**src/rtl/seq_mul_rv.sv**
```systemverilog
// rtl/seq_mul_rv.sv - multi-mode sequential shift-add multiplier (MUL/MULH/MULHSU/MULHU) with valid/ready
module seq_mul_rv #(
    parameter int WIDTH = 64,
    parameter int CNT_W = $clog2(WIDTH) + 1
) (
    input  logic                 Clk,
    input  logic                 Rst,
    input  logic                 in_valid,
    output logic                 in_ready,
    input  logic [1:0]           mode,
    input  logic [WIDTH-1:0]     a,
    input  logic [WIDTH-1:0]     b,
    output logic                 out_valid,
    input  logic                 out_ready,
    output logic [WIDTH-1:0]     result,
    output logic [2*WIDTH-1:0]   product
);

    typedef enum logic [1:0] {IDLE, CALC, FIXUP, DONE} state_t;

    state_t               state, state_nxt;
    logic [1:0]           mode_q;
    logic                 neg_q;
    logic [WIDTH-1:0]     mcand_q;
    logic [WIDTH-1:0]     mplier_q;
    logic [2*WIDTH:0]     acc_q;
    logic [CNT_W-1:0]     cnt_q;

    logic                 a_signed, b_signed;
    logic [WIDTH-1:0]     a_mag, b_mag;
    logic [WIDTH:0]       sum;
    logic [2*WIDTH-1:0]   mag, prod_fix;

    assign a_signed = (mode == 2'b01) || (mode == 2'b10);
    assign b_signed = (mode == 2'b01);
    // Magnitude of the most negative value wraps to 2^(WIDTH-1), which is still correct unsigned
    assign a_mag    = (a_signed && a[WIDTH-1]) ? (~a + 1'b1) : a;
    assign b_mag    = (b_signed && b[WIDTH-1]) ? (~b + 1'b1) : b;

    assign sum      = acc_q[2*WIDTH:WIDTH] + (mplier_q[0] ? {1'b0, mcand_q} : {(WIDTH+1){1'b0}});
    assign mag      = acc_q[2*WIDTH-1:0];
    assign prod_fix = neg_q ? (~mag + 1'b1) : mag;

    always_ff @(posedge Clk or negedge Rst) begin
        if (!Rst) begin
            state <= IDLE;
        end else begin
            state <= state_nxt;
        end
    end

    always_comb begin
        state_nxt = state;
        case (state)
            IDLE:    if (in_valid) state_nxt = CALC;
            CALC:    if (cnt_q == CNT_W'(WIDTH - 1)) state_nxt = FIXUP;
            FIXUP:   state_nxt = DONE;
            DONE:    if (out_ready) state_nxt = IDLE;
            default: state_nxt = IDLE;
        endcase
    end

    always_comb begin
        in_ready  = (state == IDLE);
        out_valid = (state == DONE);
    end

    always_ff @(posedge Clk or negedge Rst) begin
        if (!Rst) begin
            mode_q   <= 2'b00;
            neg_q    <= 1'b0;
            mcand_q  <= '0;
            mplier_q <= '0;
            acc_q    <= '0;
            cnt_q    <= '0;
            result   <= '0;
            product  <= '0;
        end else begin
            case (state)
                IDLE: begin
                    if (in_valid) begin
                        mode_q   <= mode;
                        neg_q    <= (a_signed & a[WIDTH-1]) ^ (b_signed & b[WIDTH-1]);
                        mcand_q  <= a_mag;
                        mplier_q <= b_mag;
                        acc_q    <= '0;
                        cnt_q    <= '0;
                    end
                end
                CALC: begin
                    // Add into the upper WIDTH+1 bits, then shift the whole accumulator right
                    acc_q    <= {1'b0, sum, acc_q[WIDTH-1:1]};
                    mplier_q <= mplier_q >> 1;
                    cnt_q    <= cnt_q + 1'b1;
                end
                FIXUP: begin
                    product <= prod_fix;
                    result  <= (mode_q == 2'b00) ? prod_fix[WIDTH-1:0] : prod_fix[2*WIDTH-1:WIDTH];
                end
                default: ;
            endcase
        end
    end

endmodule

```
**config.mk**
```make
export PLATFORM = ihp-sg13g2
export DESIGN_NAME = seq_mul_rv
export DESIGN_NICKNAME = d
export VERILOG_FILES = /design/src/rtl/seq_mul_rv.sv
export SDC_FILE = /design/constraint.sdc
export NUM_CORES = 1
export LEC_CHECK = 0
export BUFFER_PORTS_ARGS = -buffer_cell sg13g2_buf_2
export CAP_MARGIN = 20
export CORE_UTILIZATION = 56
export CTS_CLUSTER_SIZE = 4
export DETAILED_ROUTE_END_ITERATION = 12
export GPL_TIMING_DRIVEN = 1
export PLACE_DENSITY = 0.78
export SLEW_MARGIN = 0
export SYNTH_ARGS = -nofsm -noshare
export SYNTH_HDL_FRONTEND = slang
export SYNTH_SLANG_ARGS = --single-unit
```
**constraint.sdc**
```tcl
create_clock -name Clk -period 3.6 [get_ports Clk]
set_input_delay 0.72 -clock Clk [delete_from_list [all_inputs] [get_ports Clk]]
set_output_delay 0.72 -clock Clk [all_outputs]
set_load 0.1 [all_outputs]
```
==> results.txt, run 1 <==
Antenna Cells = 0
area delta synth->final = 18.72%
GRT Total Usage = 0.1331
post-synth top area share = 0.4160
worst hold stages = 2
min-delay worst type = flop to flop
Initial Util = 0.5698
row count = 81
Post-synth top cells = o21ai_1, nand2_1, buf_1
final wirelength = 126,700 µm
DRC Markers = 0
Cell Area, Synth = 0.05418 mm²
max-fanout violation count = 1
Root Buffer = buf_16
P_leak = 2447 nW
DIE WIDTH = 346.0 µm
ys flop type = dfrbpq_1
# H-tree levels = 5
Seq cells post-synth = 460
well-tap cell count = 0
FMAX = 0.3331 GHz
reg-to-reg endpoint = result[61]$_DFFE_PN0P_
CP Capture Type = flop
via count = 27,890
CTS Buf Count = 164
Final Critical Period = 3.002 ns
failing checks = fanout limit
via-per-instance ratio = 6.537
setup TNS = 0 ns
Clock transition at path regs = 0.02 ns
crit start category = flop
pin count of the biggest net entering global routing = 17
setup ws final = 0.5981 ns
hold wc startpoint = result[21]$_DFFE_PN0P_
Placer Congestion = 0.5516
pre-CTS setup slack = 0.2122 ns
Skew-Pair Late Insertion Delay = 0.42 ns
clk_skew = 0.04492 ns
nets@finish = 4,390
CTS tree = done
max-slew violation count = 0
Top Ports = 328
reg2reg path depth = 14
drt pass-1 iters = 7
R2R setup slack = 0.60 ns
first-pass GRT wire length = 191,500 µm
Hold EP = result[21]$_DFFE_PN0P_
DIE HEIGHT = 346.0 µm
max_slew headroom = 0.7883
unrepaired setup endpoints after global routing = false
total gr overflow = 0
max_cap viols = 0
count of final setup violators = 0
largest cells by area after synthesis = dfrbpq_1, o21ai_1, nand2_1
top-count cell post-synth = o21ai_1
Synth Warn # = 1
critical path class = flop to flop
Finished Core Util = 0.6764
initial DRC count = 1,896
worst r2r src = acc_q[1]$_DFFE_PN0P_
period utilization = 0.8339
syn nets = 3,998
sequential area share after synthesis = 0.4160
Final Hold Fails = 0
post-CTS sizing = 0
CTS Buffer Depth = 4
Syn Area/Cell = 14.02 µm²
Unique masters post-synth = 32
die area = 0.1197 mm²
Worst VDD drop = 8422 µV
Mapped Cells = 3,864
Power Density = 261.6 mW/mm²
hold buffer count at CTS = 0
leading area contributor after synthesis = dfrbpq_1
clock sink count = 460
number of buffers added on ports = 327
CP max FO = 8
Worst EP arrival = 3.26 ns
routed length per instance = 29.68 µm
Core Area = 0.09509 mm²
initial antenna violation count = 0
Slew @ Worst Pin = 0.5309 ns
Final HPWL DP = 95,940 µm
postcts setup bufs = 0
Critical Path RT = 3.86 ns
remaining antenna violation count = 0
number of global-route vias before repair = 27,030
layout cell share with drive strength beyond 1 = 0.1207
outcome = finished, violations left
power breakdown:
group	internal, mW	switching (mW)	total, mW
combinational	0.193	0.355	0.549
clock	7.12	2.40	9.52
sequential	6.76	0.00166	6.76
sequential cells by signal, summed over array words and instances, names as in the netlist:
register / cells
product: 128
acc_q: 128
neg_q: 1
cnt_q: 7
mcand_q: 64
result: 64
mplier_q: 64
state: 2
mode_q: 2
per-layer routing:
layer   part of all wire  GRT usage  wire (µm)
Metal5            0.0012  0.0005375        151
Metal4             0.052   0.005744       6570
Metal3              0.46     0.2209      58450
Metal2              0.49     0.3142      61490
placed cells by master (no fill, tap or decap), types with 39 or more instances in the layout:
master    count
mux2_1       39
dfrbpq_1    460
buf_1       408
o21ai_1     552
nor2_1      191
nand2_1     502
a22oi_1     221
xnor2_1     211
nor2b_1      63
or2_1        71
inv_1       228
nand3_1      71
and2_1       51
xor2_1      173
nor4_1       40
nor3_1       79
buf_2       329
a21o_1       44
a21oi_1     187
buf_16      177
critical path, cell delays in order (launching register included):
cell      delay (ns)
dfrbpq_1        0.22
or4_1           0.28
nor4_2          0.22
nand3_1         0.14
buf_1           0.18
or2_1           0.17
or2_1           0.15
or2_1           0.14
nor3_1          0.42
nand2_1         0.30
o21ai_1         0.18
xor2_1          0.22
nor2b_1         0.08
a21oi_1         0.08
o21ai_1         0.07
worst max path at each step:
| stage | from | to | slack (ns) | cells after the start |
|---|---|---|---|---|
| after floorplan | a[1] | mcand_q[59]$_DFFE_PN0P_ | 0.36 | 21 |
| after CTS | a[1] | mcand_q[61]$_DFFE_PN0P_ | 0.64 | 14 |
| after global placement | a[1] | mcand_q[62]$_DFFE_PN0P_ | 0.25 | 14 |
| after global routing | acc_q[17]$_DFFE_PN0P_ | result[49]$_DFFE_PN0P_ | 0.28 | 13 |
| after detailed placement | a[1] | mcand_q[61]$_DFFE_PN0P_ | 0.21 | 14 |
| final | acc_q[1]$_DFFE_PN0P_ | result[61]$_DFFE_PN0P_ | 0.60 | 14 |
cell type report:
class	instances	area, µm²
Fill cell	4391	30770
Multi-Input combinational cell	2664	26560
Sequential cell	460	22530
Clock buffer	177	8029
Timing Repair Buffer	738	5960
Inverter	228	1241
kinds of logic (layout without fill, tap and decap cells):
| family | after synthesis | after routing | synth area share |
|---|---|---|---|
| compound gates | 1030 | 1030 | 0.1853 |
| mux | 39 | 39 | 0.01306 |
| buf+inv | 740 | 1143 | 0.09389 |
| flops | 460 | 460 | 0.4160 |
| simple gates | 1211 | 1211 | 0.1888 |
| xor+xnor | 384 | 384 | 0.1029 |
through the flow:
step                      power, mW  instance area, µm²  instances  hold WS, ns
after floorplan               7.104               54180       3864       0.2613
after global routing          17.16               64320       4267       0.2942
after global placement        7.326               56290       4090       0.2705
final                         16.83               64320       4267       0.2794
after detailed placement      7.336               56290       4090       0.2749
after CTS                     16.83               64320       4267       0.2807
Note: power is estimated with default switching activity, not from simulation.
==> inputs of run 2 (changes only) <==
Settings changed: ABC_AREA from default to 1.
Clock period 3.6 ns to 3.15 ns, I/O delays scaled along.
==> run 2 against run 1 <==
Against the previous run:
- the flow finishes with violations (fanout limit, setup timing)
- cell count up 15%
- worst hold slack better by 0.012 ns
- utilization increased by 8.3 points
- non-clock buffer count is 484 higher
- fmax shrank 30%
- area after synthesis fell by 5.6%
==> results.txt, run 2 <==
outcome = finished, violations left
failing checks = fanout limit, setup timing
leading area contributor after synthesis = dfrbpq_1
Metal2 WL = 68,670 µm (+12%)
Skew-Pair Late Insertion Delay = 0.39 ns (-0.03 ns)
sequential area share after synthesis = 0.4404 (+0.02442)
max_slew headroom = 0.7421 (-0.04622)
Fillers = 3,549 (-19%)
critical path class = flop to flop
Antenna Cells = 0 (unchanged)
routed length on Metal4 = 19,530 µm (+200%)
Final Hold Fails = 0 (unchanged)
period utilization = 1.364 (+0.5301)
clk_skew = 0.01984 ns (-0.02508 ns)
Design Area, Final = 0.06844 mm² (+6.4%)
CP max FO = 2 (-6)
worst r2r src = acc_q[0]$_DFFE_PN0P_
Unique masters post-synth = 37 (+16%)
Hold EP = result[6]$_DFFE_PN0P_
FMAX = 0.2328 GHz (-30%)
final wirelength = 150,600 µm (+19%)
most frequent cells in the layout = buf_1, o21ai_1, dfrbpq_1
R2R setup slack = -1.15 ns (-1.74 ns)
Post-synth top cells = o21ai_1, nand2_1, a21oi_1
Crit-path slowest cell = xnor2_1
Core Area = 0.09016 mm² (-5.2%)
routed length per instance = 30.68 µm (+3.4%)
GRT Total Usage = 0.1559 (+0.02277)
crit start category = flop
CTS Buf Count = 164 (unchanged)
register area = 0.02254 mm² (about the same)
initial DRC count = 3,083 (+63%)
setup ws final = -1.146 ns (-1.745 ns)
Multi-input gate area = 0.02484 mm² (-6.5%)
hold wc startpoint = result[6]$_DFFE_PN0P_
Mapped Cells = 3,776 (-2.3%)
WP depth = 42 (+28)
# H-tree levels = 5 (unchanged)
area delta synth->final = 33.76%
unrepaired setup endpoints after global routing = true
pin count of the biggest net entering global routing = 17 (unchanged)
Seq cells post-synth = 460 (unchanged)
worst path bufs/invs = 27 (+26)
DIE HEIGHT = 337.3 µm (-2.5%)
drt pass-1 iters = 5 (-2)
well-tap cell count = 0 (unchanged)
Clock transition at path regs = 0.02 ns (about the same)
via count = 32,160 (+15%)
Regs by FF count = acc_q x128, product x128
CP delay by family, top = buffers and inverters
first-pass GRT wire length = 210,000 µm (+9.7%)
CTS Buffer Depth = 4 (unchanged)
Final HPWL DP = 90,890 µm (-5.3%)
row count = 79 (-2.5%)
via-per-instance ratio = 6.554 (+0.26%)
reg2reg path depth = 42 (+28)
reg-to-reg endpoint = product[27]$_DFFE_PN0P_
total gr overflow = 0 (unchanged)
nets@finish = 5,025 (+14%)
CP Capture Type = flop
DRC Markers = 0 (unchanged)
Placement Cell Area = 0.05614 mm² (-0.26%)
Worst EP arrival = 4.55 ns (+1.29 ns)
Syn Area/Cell = 13.55 µm² (-3.4%)
Initial Util = 0.5675 (-0.002265)
crit-path most repeated cell = buf_1
ys flop type = dfrbpq_1
Cell Area, Synth = 0.05116 mm² (-5.6%)
largest cells by area after synthesis = dfrbpq_1, o21ai_1, a21oi_1
number of global-route vias before repair = 29,690 (+9.8%)
top-count cell post-synth = o21ai_1
clock sink count = 460 (unchanged)
Final Critical Period = 4.296 ns (+1.295 ns)
layout cell share with drive strength beyond 1 = 0.2095 (+0.08880)
Placer Congestion = 0.5499 (-0.31%)
Highest Signal Layer = Metal5
Metal3 Wirelength = 61,940 µm (+6.0%)
max-slew violation count = 0 (unchanged)
slowest cell delay on critical path = 0.21 ns (-0.21 ns)
max_cap viols = 0 (unchanged)
die area = 0.1137 mm² (-5.0%)
min-delay worst type = flop to flop
commonest non-fill, non-tap cell in the layout = buf_1
Slew @ Worst Pin = 0.6468 ns (+0.1159 ns)
setup TNS = -154.28 ns (-154.28 ns)
DIE WIDTH = 337.3 µm (-2.5%)
CTS tree = done
max-fanout violation count = 1 (unchanged)
count of final setup violators = 216 (+216)
syn nets = 3,910 (-2.2%)
Critical Path RT = 3.41 ns (-0.45 ns)
number of buffers added on ports = 327 (unchanged)
Top Ports = 328 (unchanged)
hold buffer count at CTS = 0 (unchanged)
remaining antenna violation count = 0 (unchanged)
post-synth top area share = 0.4404 (+0.02442)
Root Buffer = buf_16
initial antenna violation count = 0 (unchanged)
worst hold stages = 2 (unchanged)
Synth Warn # = 1 (unchanged)
## run 2: changes by cell type after synthesis, moves of 31 or more
cell,previous run,this run
nand3_1,71,127
a22oi_1,221,1
o21ai_1,552,486
or2_1,71,0
inv_1,228,462
xor2_1,173,28
buf_1,474,242
and2_1,51,20
nor2_1,191,442
a21oi_1,187,465
nor2b_1,63,15
## run 2: worst register-to-register path, delay by kind of cell (launching register included)
family	cells	stage delay [ns]
buf+inv	27	2.07
flops	1	0.20
xor+xnor	1	0.21
compound gates	2	0.13
simple gates	12	1.52
## run 2: stage by stage
stage | std cells | worst slack [ns] | util | hold WS (ns)
global route | 4907 | -1.277 | 0.7591 | 0.2955
global placement | 4404 | -0.5639 | 0.6227 | 0.2782
CTS | 4834 | -0.3172 | 0.7406 | 0.2738
detailed placement | 4404 | -0.6233 | 0.6227 | 0.2775
finish | 4907 | -1.146 | 0.7591 | 0.2918
floorplan | 3776 | -0.4047 | - | 0.2649
## run 2: what timing repair did
item	CTS	global route
pin swaps	79	166
setup endpoints to repair	172	250
resized for setup	155	261
setup buffers	257	208
## run 2: cell families (layout without fill, tap and decap cells)
logic type,count (synthesis),after routing,share of synthesized area
AND/OR/NAND/NOR,1346,1346,0.2127
AO/OA/AOI/OAI,980,980,0.1761
buffers and inverters,747,1878,0.09937
flip-flops,460,460,0.4404
XOR/XNOR,209,209,0.05929
multiplexers,34,34,0.01206
## run 2: how the worst max path moves through the flow
stage                               from                        to  slack (ns)
CTS                 acc_q[0]$_DFFE_PN0P_  product[121]$_DFFE_PN0P_       -0.32
finish              acc_q[0]$_DFFE_PN0P_   product[27]$_DFFE_PN0P_       -1.15
detailed placement                  a[3]   mcand_q[63]$_DFFE_PN0P_       -0.62
floorplan                           a[3]   mcand_q[60]$_DFFE_PN0P_       -0.40
global placement                    a[3]   mcand_q[63]$_DFFE_PN0P_       -0.56
global route        acc_q[0]$_DFFE_PN0P_    result[26]$_DFFE_PN0P_       -1.28
## run 2: per-layer routing
| layer | GRT usage | vias to the layer above |
|---|---|---|
| Metal5 | 0.0002727 | - |
| Metal4 | 0.02230 | 79 |
| Metal3 | 0.2365 | 2421 |
| Metal2 | 0.3797 | 14800 |
| Metal1 | - | 14860 |
## run 2: cell type report
cell class | count | share of cell area
clock buffer | 182 | 0.1178
inverter | 474 | 0.03937
multi-input combinational | 2569 | 0.3630
sequential | 460 | 0.3294
timing repair buffer | 1222 | 0.1504
Power of run 2 is left out: the tool's default activity adds up to more than one toggle a clock period on the data nets, which glitch-free logic cannot reach.
==> inputs of run 3 (changes only) <==
Settings changed: PLACE_DENSITY 0.78 to 0.81.
==> run 3 against run 2 <==
Against the previous run:
- the flow still finishes with violations (fanout limit, setup timing)
- worst setup slack gained 0.081 ns
- clock-buffer cell count decreased by 3
- clock skew up 0.0093 ns
- sequential cell count unchanged
- cell area shrank 0.55%
- utilization shrank 0.42 points
- register-to-register slack gained 0.08 ns
- non-clock buffer count is 6 lower
- die area stayed put
- global-route usage is 0.89 points higher
==> results.txt, run 3 (synthesis gave the netlist of run 2 again) <==
clock sink count = 460 (unchanged)
max_cap viols = 0 (unchanged)
Worst EP arrival = 4.47 ns (-0.08 ns)
Regs by FF count = acc_q x128, product x128
CTS tree = done
CP Capture Type = flop
Skew-Pair Late Insertion Delay = 0.40 ns (about the same)
Antenna Cells = 0 (unchanged)
max-slew violation count = 0 (unchanged)
failing checks = fanout limit, setup timing
pin count of the biggest net entering global routing = 17 (unchanged)
pre-CTS setup slack = -0.6392 ns (-0.01582 ns)
worst hold stages = 2 (unchanged)
hold wc startpoint = mplier_q[32]$_DFFE_PN0P_
critical path class = flop to flop
CTS Buffer Depth = 4 (unchanged)
Initial Util = 0.5675 (unchanged)
Clock transition at path regs = 0.02 ns (about the same)
remaining antenna violation count = 0 (unchanged)
Crit-path slowest cell = dfrbpq_2
Finished Core Util = 0.7549 (-0.004186)
number of buffers added on ports = 327 (unchanged)
count of final setup violators = 223 (+3.2%)
layout cell share with drive strength beyond 1 = 0.1886 (-0.02085)
max-fanout violation count = 1 (unchanged)
clk_skew = 0.02912 ns (+0.009281 ns)
slowest cell delay on critical path = 0.21 ns (about the same)
worst path bufs/invs = 12 (-56%)
DRC Markers = 0 (unchanged)
number of global-route vias before repair = 30,640 (+3.2%)
Slew @ Worst Pin = 0.5144 ns (-0.1324 ns)
total gr overflow = 0 (unchanged)
commonest non-fill, non-tap cell in the layout = buf_1
# H-tree levels = 5 (unchanged)
min-delay worst type = flop to flop
max_slew headroom = 0.7949 (+0.05280)
initial DRC count = 3,070 (-0.42%)
CP max FO = 3 (+1)
first-pass GRT wire length = 220,700 µm (+5.1%)
GRT Total Usage = 0.1648 (+0.008873)
CP delay by family, top = simple AND/OR/NAND/NOR gates
Placer Congestion = 0.5556 (+1.0%)
via-per-instance ratio = 6.666 (+1.7%)
crit start category = flop
Critical Path RT = 3.40 ns (about the same)
reg-to-reg endpoint = result[7]$_DFFE_PN0P_
reg2reg path depth = 36 (-14%)
period utilization = 1.338 (-0.02558)
DIE WIDTH = 337.3 µm (unchanged)
final wirelength = 156,200 µm (+3.7%)
unrepaired setup endpoints after global routing = true
drt pass-1 iters = 5 (unchanged)
crit-path most repeated cell = nand2_2
CTS Buf Count = 164 (unchanged)
via count = 32,650 (+1.5%)
Final Hold Fails = 0 (unchanged)
nets@finish = 5,019 (-0.12%)
R2R setup slack = -1.07 ns (+0.08 ns)
area delta synth->final = 33.02%
Hold EP = mplier_q[32]$_DFFE_PN0P_
Final Critical Period = 4.216 ns (-0.08057 ns)
initial antenna violation count = 0 (unchanged)
outcome = finished, violations left
Critical path origin = acc_q[0]$_DFFE_PN0P_
most frequent cells in the layout = buf_1, o21ai_1, dfrbpq_1
die area = 0.1137 mm² (unchanged)
well-tap cell count = 0 (unchanged)
Core Area = 0.09016 mm² (unchanged)
worst r2r src = acc_q[0]$_DFFE_PN0P_
setup ws final = -1.066 ns (+0.08057 ns)
row count = 79 (unchanged)
Final HPWL DP = 91,510 µm (+0.68%)
Root Buffer = buf_16
routed length per instance = 31.89 µm (+3.9%)
DIE HEIGHT = 337.3 µm (unchanged)
Top Ports = 328 (unchanged)
hold buffer count at CTS = 0 (unchanged)
FMAX = 0.2372 GHz (+1.9%)
## run 3: cell types whose count changed in the layout (fill, tap and decap cells not counted), moves of 21 or more
| cell | previous run | this run |
|---|---|---|
| nand2_2 | 150 | 106 |
| nand2_1 | 351 | 395 |
| buf_1 | 750 | 772 |
| a21oi_2 | 104 | 83 |
| a21oi_1 | 362 | 383 |
| buf_2 | 440 | 407 |
## run 3: what timing repair did
item,4_1_cts,5_1_grt
setup buffers,394,162
setup endpoints to repair,151,254
resized for setup,122,189
cloned,0,0
pin swaps,77,137
## run 3: how the worst max path moves through the flow
stage                     cells after the start  slack, ns                      end
after floorplan                              34      -0.40  mcand_q[60]$_DFFE_PN0P_
after global placement                       33      -0.54  mcand_q[63]$_DFFE_PN0P_
after detailed placement                     32      -0.64  mcand_q[53]$_DFFE_PN0P_
after CTS                                    31      -0.24   result[26]$_DFFE_PN0P_
after global routing                         35      -1.22   result[48]$_DFFE_PN0P_
final                                        36      -1.07    result[7]$_DFFE_PN0P_
## run 3: layer usage
| metal | vias up | wire, µm | GRT usage |
|---|---|---|---|
| Metal1 | 14830 | - | - |
| Metal4 | 59 | 22840 | 0.04559 |
| Metal3 | 2625 | 62990 | 0.2417 |
| Metal2 | 15140 | 70030 | 0.3898 |
| Metal5 | - | 344 | 0.00006060 |
## run 3: worst reg2reg max path: cells and delay by family (launching register included)
family                 cells  stage delay [ns]
buffers and inverters     12             0.99
flip-flops                 1             0.21
AO/OA/AOI/OAI              1             0.10
AND/OR/NAND/NOR           21             2.51
XOR/XNOR                   1             0.13
multiplexers               1             0.18
## run 3: per-stage QoR
step	TNS (ns)	area [µm²]	hold WS, ns	cells
global placement	-29.69	56120	0.2773	4404
CTS	-17.50	67580	0.2576	4966
floorplan	-11.49	51390	0.2649	3776
global route	-188.98	68060	0.3005	4898
finish	-153.98	68060	0.2908	4898
detailed placement	-44.59	56120	0.2812	4404
## run 3: final cells by class
type | instances | area, µm²
multi-input combinational | 2569 | 24540
sequential | 460 | 22540
fill | 3509 | 22100
timing repair buffer | 1216 | 10250
clock buffer | 179 | 8043
inverter | 474 | 2689
Power of run 3 is left out for the same reason.
